### src/rtl/ft_pkg.sv
// ============================================================================
// Module      : ft_pkg
// Description : Shared state encoding and helpers for the NMR voter.
// Revision    : 1.0 - initial release
// ============================================================================
`default_nettype none

package ft_pkg;

    typedef enum logic [1:0] {
        MONITOR = 2'd0,
        RECOVER = 2'd1,
        SYNC    = 2'd2,
        FATAL   = 2'd3
    } ft_state_e;

    // Widest channel vector the helpers accept; callers zero-extend into it.
    localparam int c_max_ch = 32;

    function automatic int unsigned popcount(input logic [c_max_ch-1:0] v);
        int unsigned n;
        n = 0;
        for (int i = 0; i < c_max_ch; i++) begin
            if (v[i]) n++;
        end
        return n;
    endfunction

endpackage

`default_nettype wire

### src/rtl/ft_majority_vote.sv
// ============================================================================
// Module      : ft_majority_vote
// Description : Combinational strict-majority vote over the active lanes.
// Revision    : 1.0 - initial release
// ============================================================================
`default_nettype none

module ft_majority_vote
    import ft_pkg::*;
#(
    parameter int WIDTH  = 32,
    parameter int NUM_CH = 3
) (
    input  logic [NUM_CH*WIDTH-1:0] result,
    input  logic [NUM_CH-1:0]       active,
    output logic [WIDTH-1:0]        winner,
    output logic                    winner_ok,
    output logic [NUM_CH-1:0]       disagree
);

    logic [NUM_CH-1:0] w_agree;
    int unsigned       w_n_active;

    // Lowest-index active lane agreeing with more than half of the active set wins.
    always_comb begin : p_vote
        winner     = '0;
        winner_ok  = 1'b0;
        disagree   = '0;
        w_agree    = '0;
        w_n_active = popcount(c_max_ch'(active));
        for (int i = 0; i < NUM_CH; i++) begin
            for (int j = 0; j < NUM_CH; j++) begin
                w_agree[j] = active[j] &&
                             (result[j*WIDTH +: WIDTH] == result[i*WIDTH +: WIDTH]);
            end
            if (active[i] && !winner_ok &&
                (2 * popcount(c_max_ch'(w_agree)) > w_n_active)) begin
                winner    = result[i*WIDTH +: WIDTH];
                winner_ok = 1'b1;
            end
        end
        for (int j = 0; j < NUM_CH; j++) begin
            disagree[j] = winner_ok && active[j] &&
                          (result[j*WIDTH +: WIDTH] != winner);
        end
    end

endmodule

`default_nettype wire

### src/rtl/ft_nmr_voter.sv
// ============================================================================
// Module      : ft_nmr_voter
// Description : N-modular redundancy voter with per-channel recovery/resync.
// Revision    : 1.0 - initial release
// ============================================================================
`default_nettype none

module ft_nmr_voter
    import ft_pkg::*;
#(
    parameter int WIDTH        = 32,
    parameter int NUM_CH       = 3,
    parameter int RESET_CYCLES = 8,
    parameter int SYNC_TIMEOUT = 64,
    parameter int MAX_RETRY    = 2,
    parameter int CNT_W        = 16
) (
    input  logic                    clk,
    input  logic                    reset,
    input  logic                    valid,
    input  logic [NUM_CH*WIDTH-1:0] result,
    output logic [WIDTH-1:0]        data,
    output logic                    data_valid,
    output logic                    signal,
    output logic [NUM_CH-1:0]       core_reset,
    output logic [NUM_CH-1:0]       fault_mask,
    output logic [NUM_CH-1:0]       dead_mask,
    output logic                    fatal,
    output logic [CNT_W-1:0]        error_count
);

    localparam int c_tmr_max = (RESET_CYCLES > SYNC_TIMEOUT) ? RESET_CYCLES : SYNC_TIMEOUT;
    localparam int c_tmr_w   = $clog2(c_tmr_max + 1);
    localparam int c_retry_w = $clog2(MAX_RETRY + 2);

    localparam logic [c_tmr_w-1:0]   c_hold_load    = c_tmr_w'(RESET_CYCLES);
    localparam logic [c_tmr_w-1:0]   c_timeout_last = c_tmr_w'(SYNC_TIMEOUT - 1);
    localparam logic [c_retry_w-1:0] c_retry_max    = c_retry_w'(MAX_RETRY);

    ft_state_e              r_state, w_state_nxt;
    logic [WIDTH-1:0]       r_data, w_data_nxt;
    logic                   r_dv, w_dv_nxt;
    logic                   r_sig, w_sig_nxt;
    logic [NUM_CH-1:0]      r_core_reset, w_cr_nxt;
    logic [NUM_CH-1:0]      r_fault_mask, w_fm_nxt;
    logic [NUM_CH-1:0]      r_dead_mask, w_dm_nxt;
    logic                   r_fatal, w_fatal_nxt;
    logic [CNT_W-1:0]       r_err, w_err_nxt, w_err_inc;
    logic [c_tmr_w-1:0]     r_tmr, w_tmr_nxt;
    logic [c_retry_w-1:0]   r_retry     [NUM_CH];
    logic [c_retry_w-1:0]   w_retry_nxt [NUM_CH];

    logic [WIDTH-1:0]       w_winner;
    logic                   w_win_ok;
    logic [NUM_CH-1:0]      w_disagree;
    logic [NUM_CH-1:0]      w_match;
    logic [NUM_CH-1:0]      w_recovering;
    logic [NUM_CH-1:0]      w_requeue;

    ft_majority_vote #(
        .WIDTH  (WIDTH),
        .NUM_CH (NUM_CH)
    ) u_vote (
        .result    (result),
        .active    (~r_fault_mask),
        .winner    (w_winner),
        .winner_ok (w_win_ok),
        .disagree  (w_disagree)
    );

    // Masked lanes are compared too, so a recovered channel can be readmitted.
    for (genvar gi = 0; gi < NUM_CH; gi++) begin : g_match
        assign w_match[gi] = (result[gi*WIDTH +: WIDTH] == w_winner);
    end

    assign w_recovering = r_fault_mask & ~r_dead_mask;
    assign w_err_inc    = (&r_err) ? r_err : r_err + CNT_W'(1);

    always_comb begin : p_next
        w_state_nxt = r_state;
        w_data_nxt  = r_data;
        w_dv_nxt    = 1'b0;
        w_sig_nxt   = 1'b0;
        w_cr_nxt    = r_core_reset;
        w_fm_nxt    = r_fault_mask;
        w_dm_nxt    = r_dead_mask;
        w_fatal_nxt = r_fatal;
        w_err_nxt   = r_err;
        w_tmr_nxt   = r_tmr;
        w_retry_nxt = r_retry;
        w_requeue   = '0;

        if (r_state != FATAL) begin
            if (valid && !w_win_ok) begin
                w_state_nxt = FATAL;
                w_fatal_nxt = 1'b1;
                w_cr_nxt    = '1;
                w_err_nxt   = w_err_inc;
            end else begin
                if (valid) begin
                    w_data_nxt = w_winner;
                    w_dv_nxt   = 1'b1;
                end
                if (valid && (|w_disagree)) begin
                    // Whole masked set is reset again when a new lane drops out.
                    w_sig_nxt   = 1'b1;
                    w_err_nxt   = w_err_inc;
                    w_fm_nxt    = r_fault_mask | w_disagree;
                    w_cr_nxt    = w_fm_nxt & ~r_dead_mask;
                    w_state_nxt = RECOVER;
                    w_tmr_nxt   = c_hold_load;
                    for (int i = 0; i < NUM_CH; i++) begin
                        if (w_disagree[i]) w_retry_nxt[i] = r_retry[i] + c_retry_w'(1);
                    end
                end else if (r_state == RECOVER) begin
                    if (r_tmr <= c_tmr_w'(1)) begin
                        w_state_nxt = SYNC;
                        w_cr_nxt    = '0;
                        w_tmr_nxt   = '0;
                    end else begin
                        w_tmr_nxt = r_tmr - c_tmr_w'(1);
                    end
                end else if (r_state == SYNC) begin
                    if (r_tmr >= c_timeout_last) begin
                        for (int i = 0; i < NUM_CH; i++) begin
                            if (w_recovering[i]) begin
                                if (r_retry[i] >= c_retry_max) begin
                                    w_dm_nxt[i] = 1'b1;
                                end else begin
                                    w_retry_nxt[i] = r_retry[i] + c_retry_w'(1);
                                    w_requeue[i]   = 1'b1;
                                end
                            end
                        end
                        if (|w_requeue) begin
                            w_state_nxt = RECOVER;
                            w_tmr_nxt   = c_hold_load;
                            w_cr_nxt    = w_requeue;
                        end else begin
                            w_state_nxt = MONITOR;
                            w_tmr_nxt   = '0;
                            w_cr_nxt    = '0;
                        end
                    end else begin
                        w_tmr_nxt = r_tmr + c_tmr_w'(1);
                        if (valid) begin
                            w_fm_nxt = r_fault_mask & ~(w_recovering & w_match);
                            for (int i = 0; i < NUM_CH; i++) begin
                                if (w_recovering[i] && w_match[i]) w_retry_nxt[i] = '0;
                            end
                            if ((w_recovering & ~w_match) == '0) begin
                                w_state_nxt = MONITOR;
                                w_tmr_nxt   = '0;
                            end
                        end
                    end
                end
            end
        end
    end

    always_ff @(posedge clk) begin : p_regs
        if (reset) begin
            r_state      <= MONITOR;
            r_data       <= '0;
            r_dv         <= 1'b0;
            r_sig        <= 1'b0;
            r_core_reset <= '0;
            r_fault_mask <= '0;
            r_dead_mask  <= '0;
            r_fatal      <= 1'b0;
            r_err        <= '0;
            r_tmr        <= '0;
            for (int i = 0; i < NUM_CH; i++) r_retry[i] <= '0;
        end else begin
            r_state      <= w_state_nxt;
            r_data       <= w_data_nxt;
            r_dv         <= w_dv_nxt;
            r_sig        <= w_sig_nxt;
            r_core_reset <= w_cr_nxt;
            r_fault_mask <= w_fm_nxt;
            r_dead_mask  <= w_dm_nxt;
            r_fatal      <= w_fatal_nxt;
            r_err        <= w_err_nxt;
            r_tmr        <= w_tmr_nxt;
            r_retry      <= w_retry_nxt;
        end
    end

    assign data        = r_data;
    assign data_valid  = r_dv;
    assign signal      = r_sig;
    assign core_reset  = r_core_reset;
    assign fault_mask  = r_fault_mask;
    assign dead_mask   = r_dead_mask;
    assign fatal       = r_fatal;
    assign error_count = r_err;

endmodule

`default_nettype wire

### config.mk
export PLATFORM = asap7
export DESIGN_NAME = ft_nmr_voter
export DESIGN_NICKNAME = d
export VERILOG_FILES = /design/src/rtl/ft_pkg.sv /design/src/rtl/ft_majority_vote.sv /design/src/rtl/ft_nmr_voter.sv
export SDC_FILE = /design/constraint.sdc
export NUM_CORES = 1
export LEC_CHECK = 0
export CAP_MARGIN = 25
export CORE_ASPECT_RATIO = 1.4
export CORE_UTILIZATION = 70
export CORNER = TC
export DETAILED_ROUTE_END_ITERATION = 12
export DONT_BUFFER_PORTS = 1
export GPL_ROUTABILITY_DRIVEN = 0
export PLACE_DENSITY = 0.95
export REMOVE_ABC_BUFFERS = 1
export SLEW_MARGIN = 20
export SYNTH_ARGS = -nofsm -noshare
export SYNTH_HDL_FRONTEND = slang
export SYNTH_SLANG_ARGS = --single-unit
export TNS_END_PERCENT = 5
### constraint.sdc
# times in ps, capacitances in fF
create_clock -name clk -period 1730 [get_ports clk]
set_clock_uncertainty 15 [all_clocks]
set_input_delay 173 -clock clk [delete_from_list [all_inputs] [get_ports clk]]
set_output_delay 173 -clock clk [all_outputs]
set_load 5 [all_outputs]
==> results of run 1 <==
[kinds of logic (layout without fill, tap and decap cells)]
| family | Yosys count | in the layout | share of synthesized area [%] |
|---|---|---|---|
| compound gates | 437 | 437 | 36.67 |
| simple gates | 435 | 435 | 28.65 |
| buf+inv | 277 | 203 | 10.60 |
| xor+xnor | 90 | 90 | 9.580 |
| flops | 75 | 75 | 14.50 |
[how the worst max path moves through the flow]
| stage | end | slack [ps] | cells past startpoint |
|---|---|---|---|
| final | r_state[0] | 838 | 14 |
| after global routing | r_state[0] | 840 | 14 |
| after CTS | r_state[0] | 870 | 14 |
| after detailed placement | r_state[0] | 811 | 15 |
| after global placement | r_state[0] | 817 | 15 |
| after floorplan | r_state[0] | 730 | 15 |
[state kept, by name (all words and copies together) (netlist names)]
name and cells:
core_reset 3, data 32, data_valid 1, dead_mask 3, error_count 16, fatal 1, fault_mask 3, r_retry 6
r_state 2, r_tmr 7, signal 1
[worst max-delay path, cell delays in order (launching register included)]
cell,delay (ps)
DFFHQNx1,80
INVx1,80
OR4x1,59
OR4x1,46
NOR3x1,89
OA21x2,89
AO221x1,55
XNOR2x2,38
OR5x1,54
OR4x1,53
AO221x2,50
AO21x2,51
AND2x2,40
OR4x1,36
OA211x2,36
[synthesized netlist by cell type, types with 2 or more instances]
library cell,count,area share [%]
AO33x2,8,0.77
NAND2x2,3,0.29
XNOR2x2,58,6.2
OA33x2,8,0.77
OR2x2,27,1.6
AOI221x1,2,0.27
AO21x2,2,0.14
AOI211x1,17,2.0
AO32x1,19,1.5
DFFHQNx1,75,14
AO211x2,23,3.6
XOR2x2,31,3.3
OR5x1,14,1.1
INVx1,178,5.2
NAND3x1,19,2.0
NAND2x1,60,3.5
AND4x1,44,3.0
AND5x1,17,1.3
OA21x2,41,2.8
OR3x1,54,3.1
AO21x1,98,5.7
AND2x2,63,3.7
AO221x1,30,2.9
AND3x1,54,3.1
BUFx6f,8,0.77
OR4x1,41,2.8
BUFx4f,4,0.31
AOI21x1,20,1.5
AO22x1,36,3.1
BUFx3,16,0.93
OA31x2,5,0.72
OA211x2,59,4.6
OAI21x1,28,2.2
BUFx2,70,3.4
AO222x2,7,0.81
NOR2x1,20,1.2
NOR3x1,15,1.6
OA22x2,8,0.77
OAI22x1,9,0.87
AOI22x1,14,1.4
[power by group through the flow]
stage	Combinational, uW	Sequential [uW]	Clock [uW]
2_1_floorplan	31.5	55.1	0
3_3_place_gp	35.9	55.2	0
3_5_place_dp	36.3	55.2	0
4_1_cts	36.4	53.0	35.3
5_1_grt	38.0	53.0	36.8
6_report	37.4	53.0	35.3
[per-stage QoR]
stage / cell area, sq um / total power, uW / std cells
floorplan: 142.7 / 86.56 / 1216
global placement: 147.1 / 91.07 / 1352
detailed placement: 147.1 / 91.46 / 1352
CTS: 148.8 / 124.7 / 1368
global route: 148.8 / 127.8 / 1368
finish: 148.8 / 125.7 / 1368
[placed cells by master, fill, tap and decap left out, types with 15 or more instances in the layout]
cell type and count:
AND2x2 63, AND3x1 54, AND4x1 44, AND5x1 17
AO211x2 23, AO21x1 98, AO221x1 30, AO22x1 36
AO32x1 19, AOI211x1 17, AOI21x1 20, DFFHQNx1 75
INVx1 178, NAND2x1 60, NAND3x1 19, NOR2x1 20
NOR3x1 15, OA211x2 59, OA21x2 41, OAI21x1 28
OR2x2 27, OR3x1 54, OR4x1 41, XNOR2x2 58
XOR2x2 31
[area by class of cell]
| cell class | instances | area share (%) |
|---|---|---|
| clock inverters | 6 | 0.3918 |
| repair buffers | 8 | 0.4702 |
| inverters | 179 | 5.280 |
| clock buffers | 10 | 0.7543 |
| flip-flops and latches | 75 | 14.69 |
| multi-input cells | 962 | 75.90 |
| well taps | 128 | 2.508 |
[layer usage]
layer | global-route usage (%) | up-vias | wire length [um]
M2 | 33.28 | 6809 | 1016
M6 | 0.5464 | 26 | 24
M5 | 16.60 | 38 | 733
M3 | 42.46 | 2042 | 2245
M4 | 8.961 | 684 | 942
M1 | - | 4705 | -
M7 | 3.680 | - | 98
==> metrics, run 1 <==
status=completed; Resize count post-CTS=0; Setup CP Type=flop to flop; Final setup violation count=0; Leak=0.1318 uW; Startpoint Class=flop; drt first pass iters=5; fmax=1121 MHz; Die Span Y=19.37 um; post-layout util=69.65%; Initial Util=70.59%; Int Pwr=84.18 uW; Post-CTS Hold Fix Bufs=0; R2R Setup Slk=838 ps; root buf cell=BUFx4; unrepaired setup endpoints after global routing=no; FILL cells=1,043; Switch Pwr=41.41 uW; Logic pwr share=29.8%; antenna viol nets, final=0; Final Max Tran Viols=0; site row count=64; clock sink count=75; Avg Inst Size Synth=0.1148 sq um; Max FO, Critical Path=22; pre-CTS WS=811.1 ps; Mapped Area=150.8 sq um; Seq. cell area=21.87 sq um; peak supply drop=416.3 uV; worst r2r src=fault_mask[2]; Max Cap Violations=0; DR DRC count=0; total number of yosys warnings=1; Final HPWL DP=3.970 mm; CTS Buf Count=9; clock slew at reported path FFs=28 ps; CTS tree=built; sequential share of power=42.1%; die area=279.0 sq um; layout cell share with drive strength beyond 1=30.24%; Hold EP=core_reset[0]; worst rel slew slack=32.89%; core area=213.7 sq um; H-Tree Depth=3; largest net degree at the start of global routing=64; hold depth=1; Setup crit start=fault_mask[2]; # Post-CTS Setup Buffers=0; Area Growth Syn to Fin=-1.324%; setup_tns=0 ps; CTS Buffer Depth=2; Boundary Pins=159; Hold Path Class=flop to flop; ant diodes=0; Cells after Synth=1,314; hold wc startpoint=core_reset[0]; Vias=14.30k; sw frac=32.93%; Worst Tran Pin Value=214.7 ps; Yosys reg bits=75; DR WL/cell=3.699 um; final worst slack=838.1 ps; count of different cell masters after synthesis=49; Final nets=1,334; Top FF cell, synth=DFFHQNx1; Clock Latency Late Sink=69 ps; hold violation count in the final report=0; Hold WS=42.98 ps; Die Wd=14.41 um; drt initial violations=598; first-pass GRT wire length=7.105 mm; R2R depth=14; multi-input logic area=113.0 sq um; ys async rst share=0%; power share of the clock group=28.1%; reg2reg end=r_state[0]; min Tclk post-route=891.9 ps; Total GRT Usage=21.07%; power density over cell area=844.7 nW/um^2; period utilization=51.55%; vias in the first global route=12.67k; # port buffers=0; gr ovfl total=0; WP data required=1779 ps; Seq/Total Area, Yosys=14.50%; vias per std cell=10.46; data arrival time of the worst path=941 ps; endpoint type of the worst setup path=flop; routed wire length=5.060 mm
Note: power is estimated with default switching activity, not from simulation.
==> inputs of run 2 (changes only) <==
- ABC_AREA: default -> 1
- CORE_UTILIZATION: 70 -> 59
- PLACE_DENSITY: 0.95 -> 0.89
- clock period: 1730 -> 805 ps (I/O delays scaled with it)
==> metrics, run 2 <==
status=completed; CTS Buffer Depth=2 (unchanged); vias in the first global route=11.49k (-9.3%); WP data required=851 ps (-928 ps); Setup CP Type=flop to flop; drt initial violations=236 (-61%); post-synth top area share=12.90% (-1.6 points); root buf cell=BUFx4; R2R Setup Slk=98 ps (-740 ps); Final HPWL DP=3.175 mm (-20%); Commonest cells post-synth=218 x INVx1, 195 x NAND2x1, 194 x NOR2x1; Initial Util=60.32% (-10 points); fmax=1414 MHz (+26%); first-pass GRT wire length=5.916 mm (-17%); DR DRC count=0 (unchanged); Mapped Area=169.5 sq um (+12%); # port buffers=0 (unchanged); Seq. cell area=21.87 sq um (unchanged); endpoint type of the worst setup path=flop; Leak=0.1376 uW (+4.4%); unrepaired setup endpoints after global routing=no; CTS Buf Count=9 (unchanged); Largest register FFs=32 (unchanged); commonest non-fill, non-tap cells in the layout=217 x INVx1, 195 x NAND2x1, 194 x NOR2x1; Post-CTS Hold Fix Bufs=1 (+1); Yosys reg bits=75 (unchanged); clock slew at reported path FFs=27 ps (about the same); drt first pass iters=4 (-1); most common cell in the netlist=INVx1; site row count=73 (+14%); Top FF cell, synth=DFFHQNx1; Boundary Pins=159 (unchanged); Die Span Y=22.05 um (+14%); data arrival time of the worst path=753 ps (-188 ps); Avg Inst Size Synth=0.1119 sq um (-2.5%); DR WL M3=2.127 mm (-5.3%); Resize count post-CTS=0 (unchanged); count of different cell masters after synthesis=35 (-29%); largest net degree at the start of global routing=48 (-25%); gr ovfl total=0 (unchanged); die area=360.0 sq um (+29%); core area=281.0 sq um (+31%); min Tclk post-route=707.2 ps (-184.7 ps); # Post-CTS Setup Buffers=0 (unchanged); Die Wd=16.32 um (+13%); peak supply drop=606.6 uV (+46%); power density over cell area=1935 nW/um^2 (+130%); Final Max Tran Viols=0 (unchanged); commonest non-fill, non-tap cell in the layout=INVx1; ant diodes=0 (unchanged); Worst Tran Pin Value=210.1 ps (-4.636 ps); setup_tns=0 ps (unchanged); FILL cells=1,379 (+32%); Startpoint Class=flop; hold violation count in the final report=0 (unchanged); Final setup violation count=0 (unchanged); vias per std cell=7.372 (-29%); routed wl M4=449 um (-52%); placed instance count=1,583 (+17%); worst rel slew slack=34.34% (+1.4 points); routed wire length=3.850 mm (-24%); Seq/Total Area, Yosys=12.90% (-1.6 points); Total GRT Usage=13.12% (-7.9 points); CTS tree=built; Cells after Synth=1,515 (+15%); WL M2=1.010 mm (-0.59%); antenna viol nets, final=0 (unchanged); Hold Path Class=input port to flop; multi-input logic area=127.5 sq um (+13%); DR WL/cell=2.408 um (-35%); most area-consuming cells after synthesis=DFFHQNx1 13%, NAND3x1 11%, NAND2x1 10%; Final nets=1,548 (+16%); Area Growth Syn to Fin=-0.9635%; layout cell share with drive strength beyond 1=21.47% (-8.8 points); total number of yosys warnings=1 (unchanged); Max Cap Violations=0 (unchanged); Vias=11.79k (-18%); period utilization=87.86% (+36 points); Clock Latency Late Sink=68 ps (about the same); clock sink count=75 (unchanged); H-Tree Depth=3 (unchanged); Max FO, Critical Path=17 (-23%); final std cells w/o fill=1,599 (+17%); area leader, netlist=DFFHQNx1; ys async rst share=0% (unchanged)
-- run 2: power by group --
part | switching (uW) | internal [uW] | leakage (uW)
sequential | 3.33 | 118 | 0.0166
combinational | 73.1 | 56.4 | 0.119
clock | 43.0 | 30.7 | 0.00189
total | 119 | 205 | 0.138
-- run 2: logic make-up (layout without fill, tap and decap cells) --
logic type | count (synthesis) | count (layout) | share of synthesized area (%)
compound gates | 297 | 297 | 19.96
xor+xnor | 143 | 143 | 13.82
fa+ha+maj | 1 | 1 | 0.07743
buf+inv | 333 | 271 | 11.88
flops | 75 | 75 | 12.90
simple gates | 666 | 666 | 41.35
-- run 2: final cells by class --
class	count	share of cell area (%)
Timing Repair Buffer	19	1.190
Tap cell	146	2.536
Multi-Input combinational cell	1107	75.95
Sequential cell	75	13.03
Inverter	237	6.359
Clock inverter	3	0.1564
Clock buffer	12	0.7818
-- run 2: worst max-delay path: stages (launching register included) --
cell	delay, ps
DFFHQNx1	85
NAND3x1	36
NOR2x1	21
NAND2x1	18
NOR2x1	14
NAND3x1	19
OAI21x1	27
BUFx3	50
NAND3x1	42
NAND2x1	24
XOR2x2	38
NOR2x1	13
NAND2x1	14
NOR2x1	17
NAND2x1	26
OAI21x1	29
INVx2	23
OAI21x1	19
BUFx3	33
NAND2x2	27
NOR2x1	19
AOI21x1	27
INVx1	21
OAI21x1	17
AOI21x1	11
-- run 2: through the flow --
step | hold WS [ps] | worst slack (ps) | util (%) | cell area, sq um | total power [uW]
3_5_place_dp | 38.75 | 83.03 | 59.15 | 166.2 | 254.6
5_1_grt | 2.113 | 69.20 | 59.73 | 167.8 | 334.8
3_3_place_gp | 37.92 | 96.28 | 59.15 | 166.2 | 252.9
2_1_floorplan | 36.37 | -175.9 | - | 160.0 | 242.1
6_report | 6.322 | 97.76 | 59.73 | 167.8 | 324.8
4_1_cts | 3.850 | 104.5 | 59.73 | 167.8 | 325.6
-- run 2: final timing paths --
path | cells after the start | endpoint | start
min reg2reg | 1 | data[30] | data[30]
min | 2 | error_count[1] | reset
max | 24 | r_retry[5] | fault_mask[1]
max reg2reg | 24 | r_retry[5] | fault_mask[1]
-- run 2: per-layer routing --
layer	global-route usage, %	share of wire (%)	vias to the layer above
M6	0	0	0
M5	5.558	6.8	0
M3	31.20	55	762
M7	0	0	-
M1	-	-	4581
M4	4.668	12	166
M2	21.70	26	6279
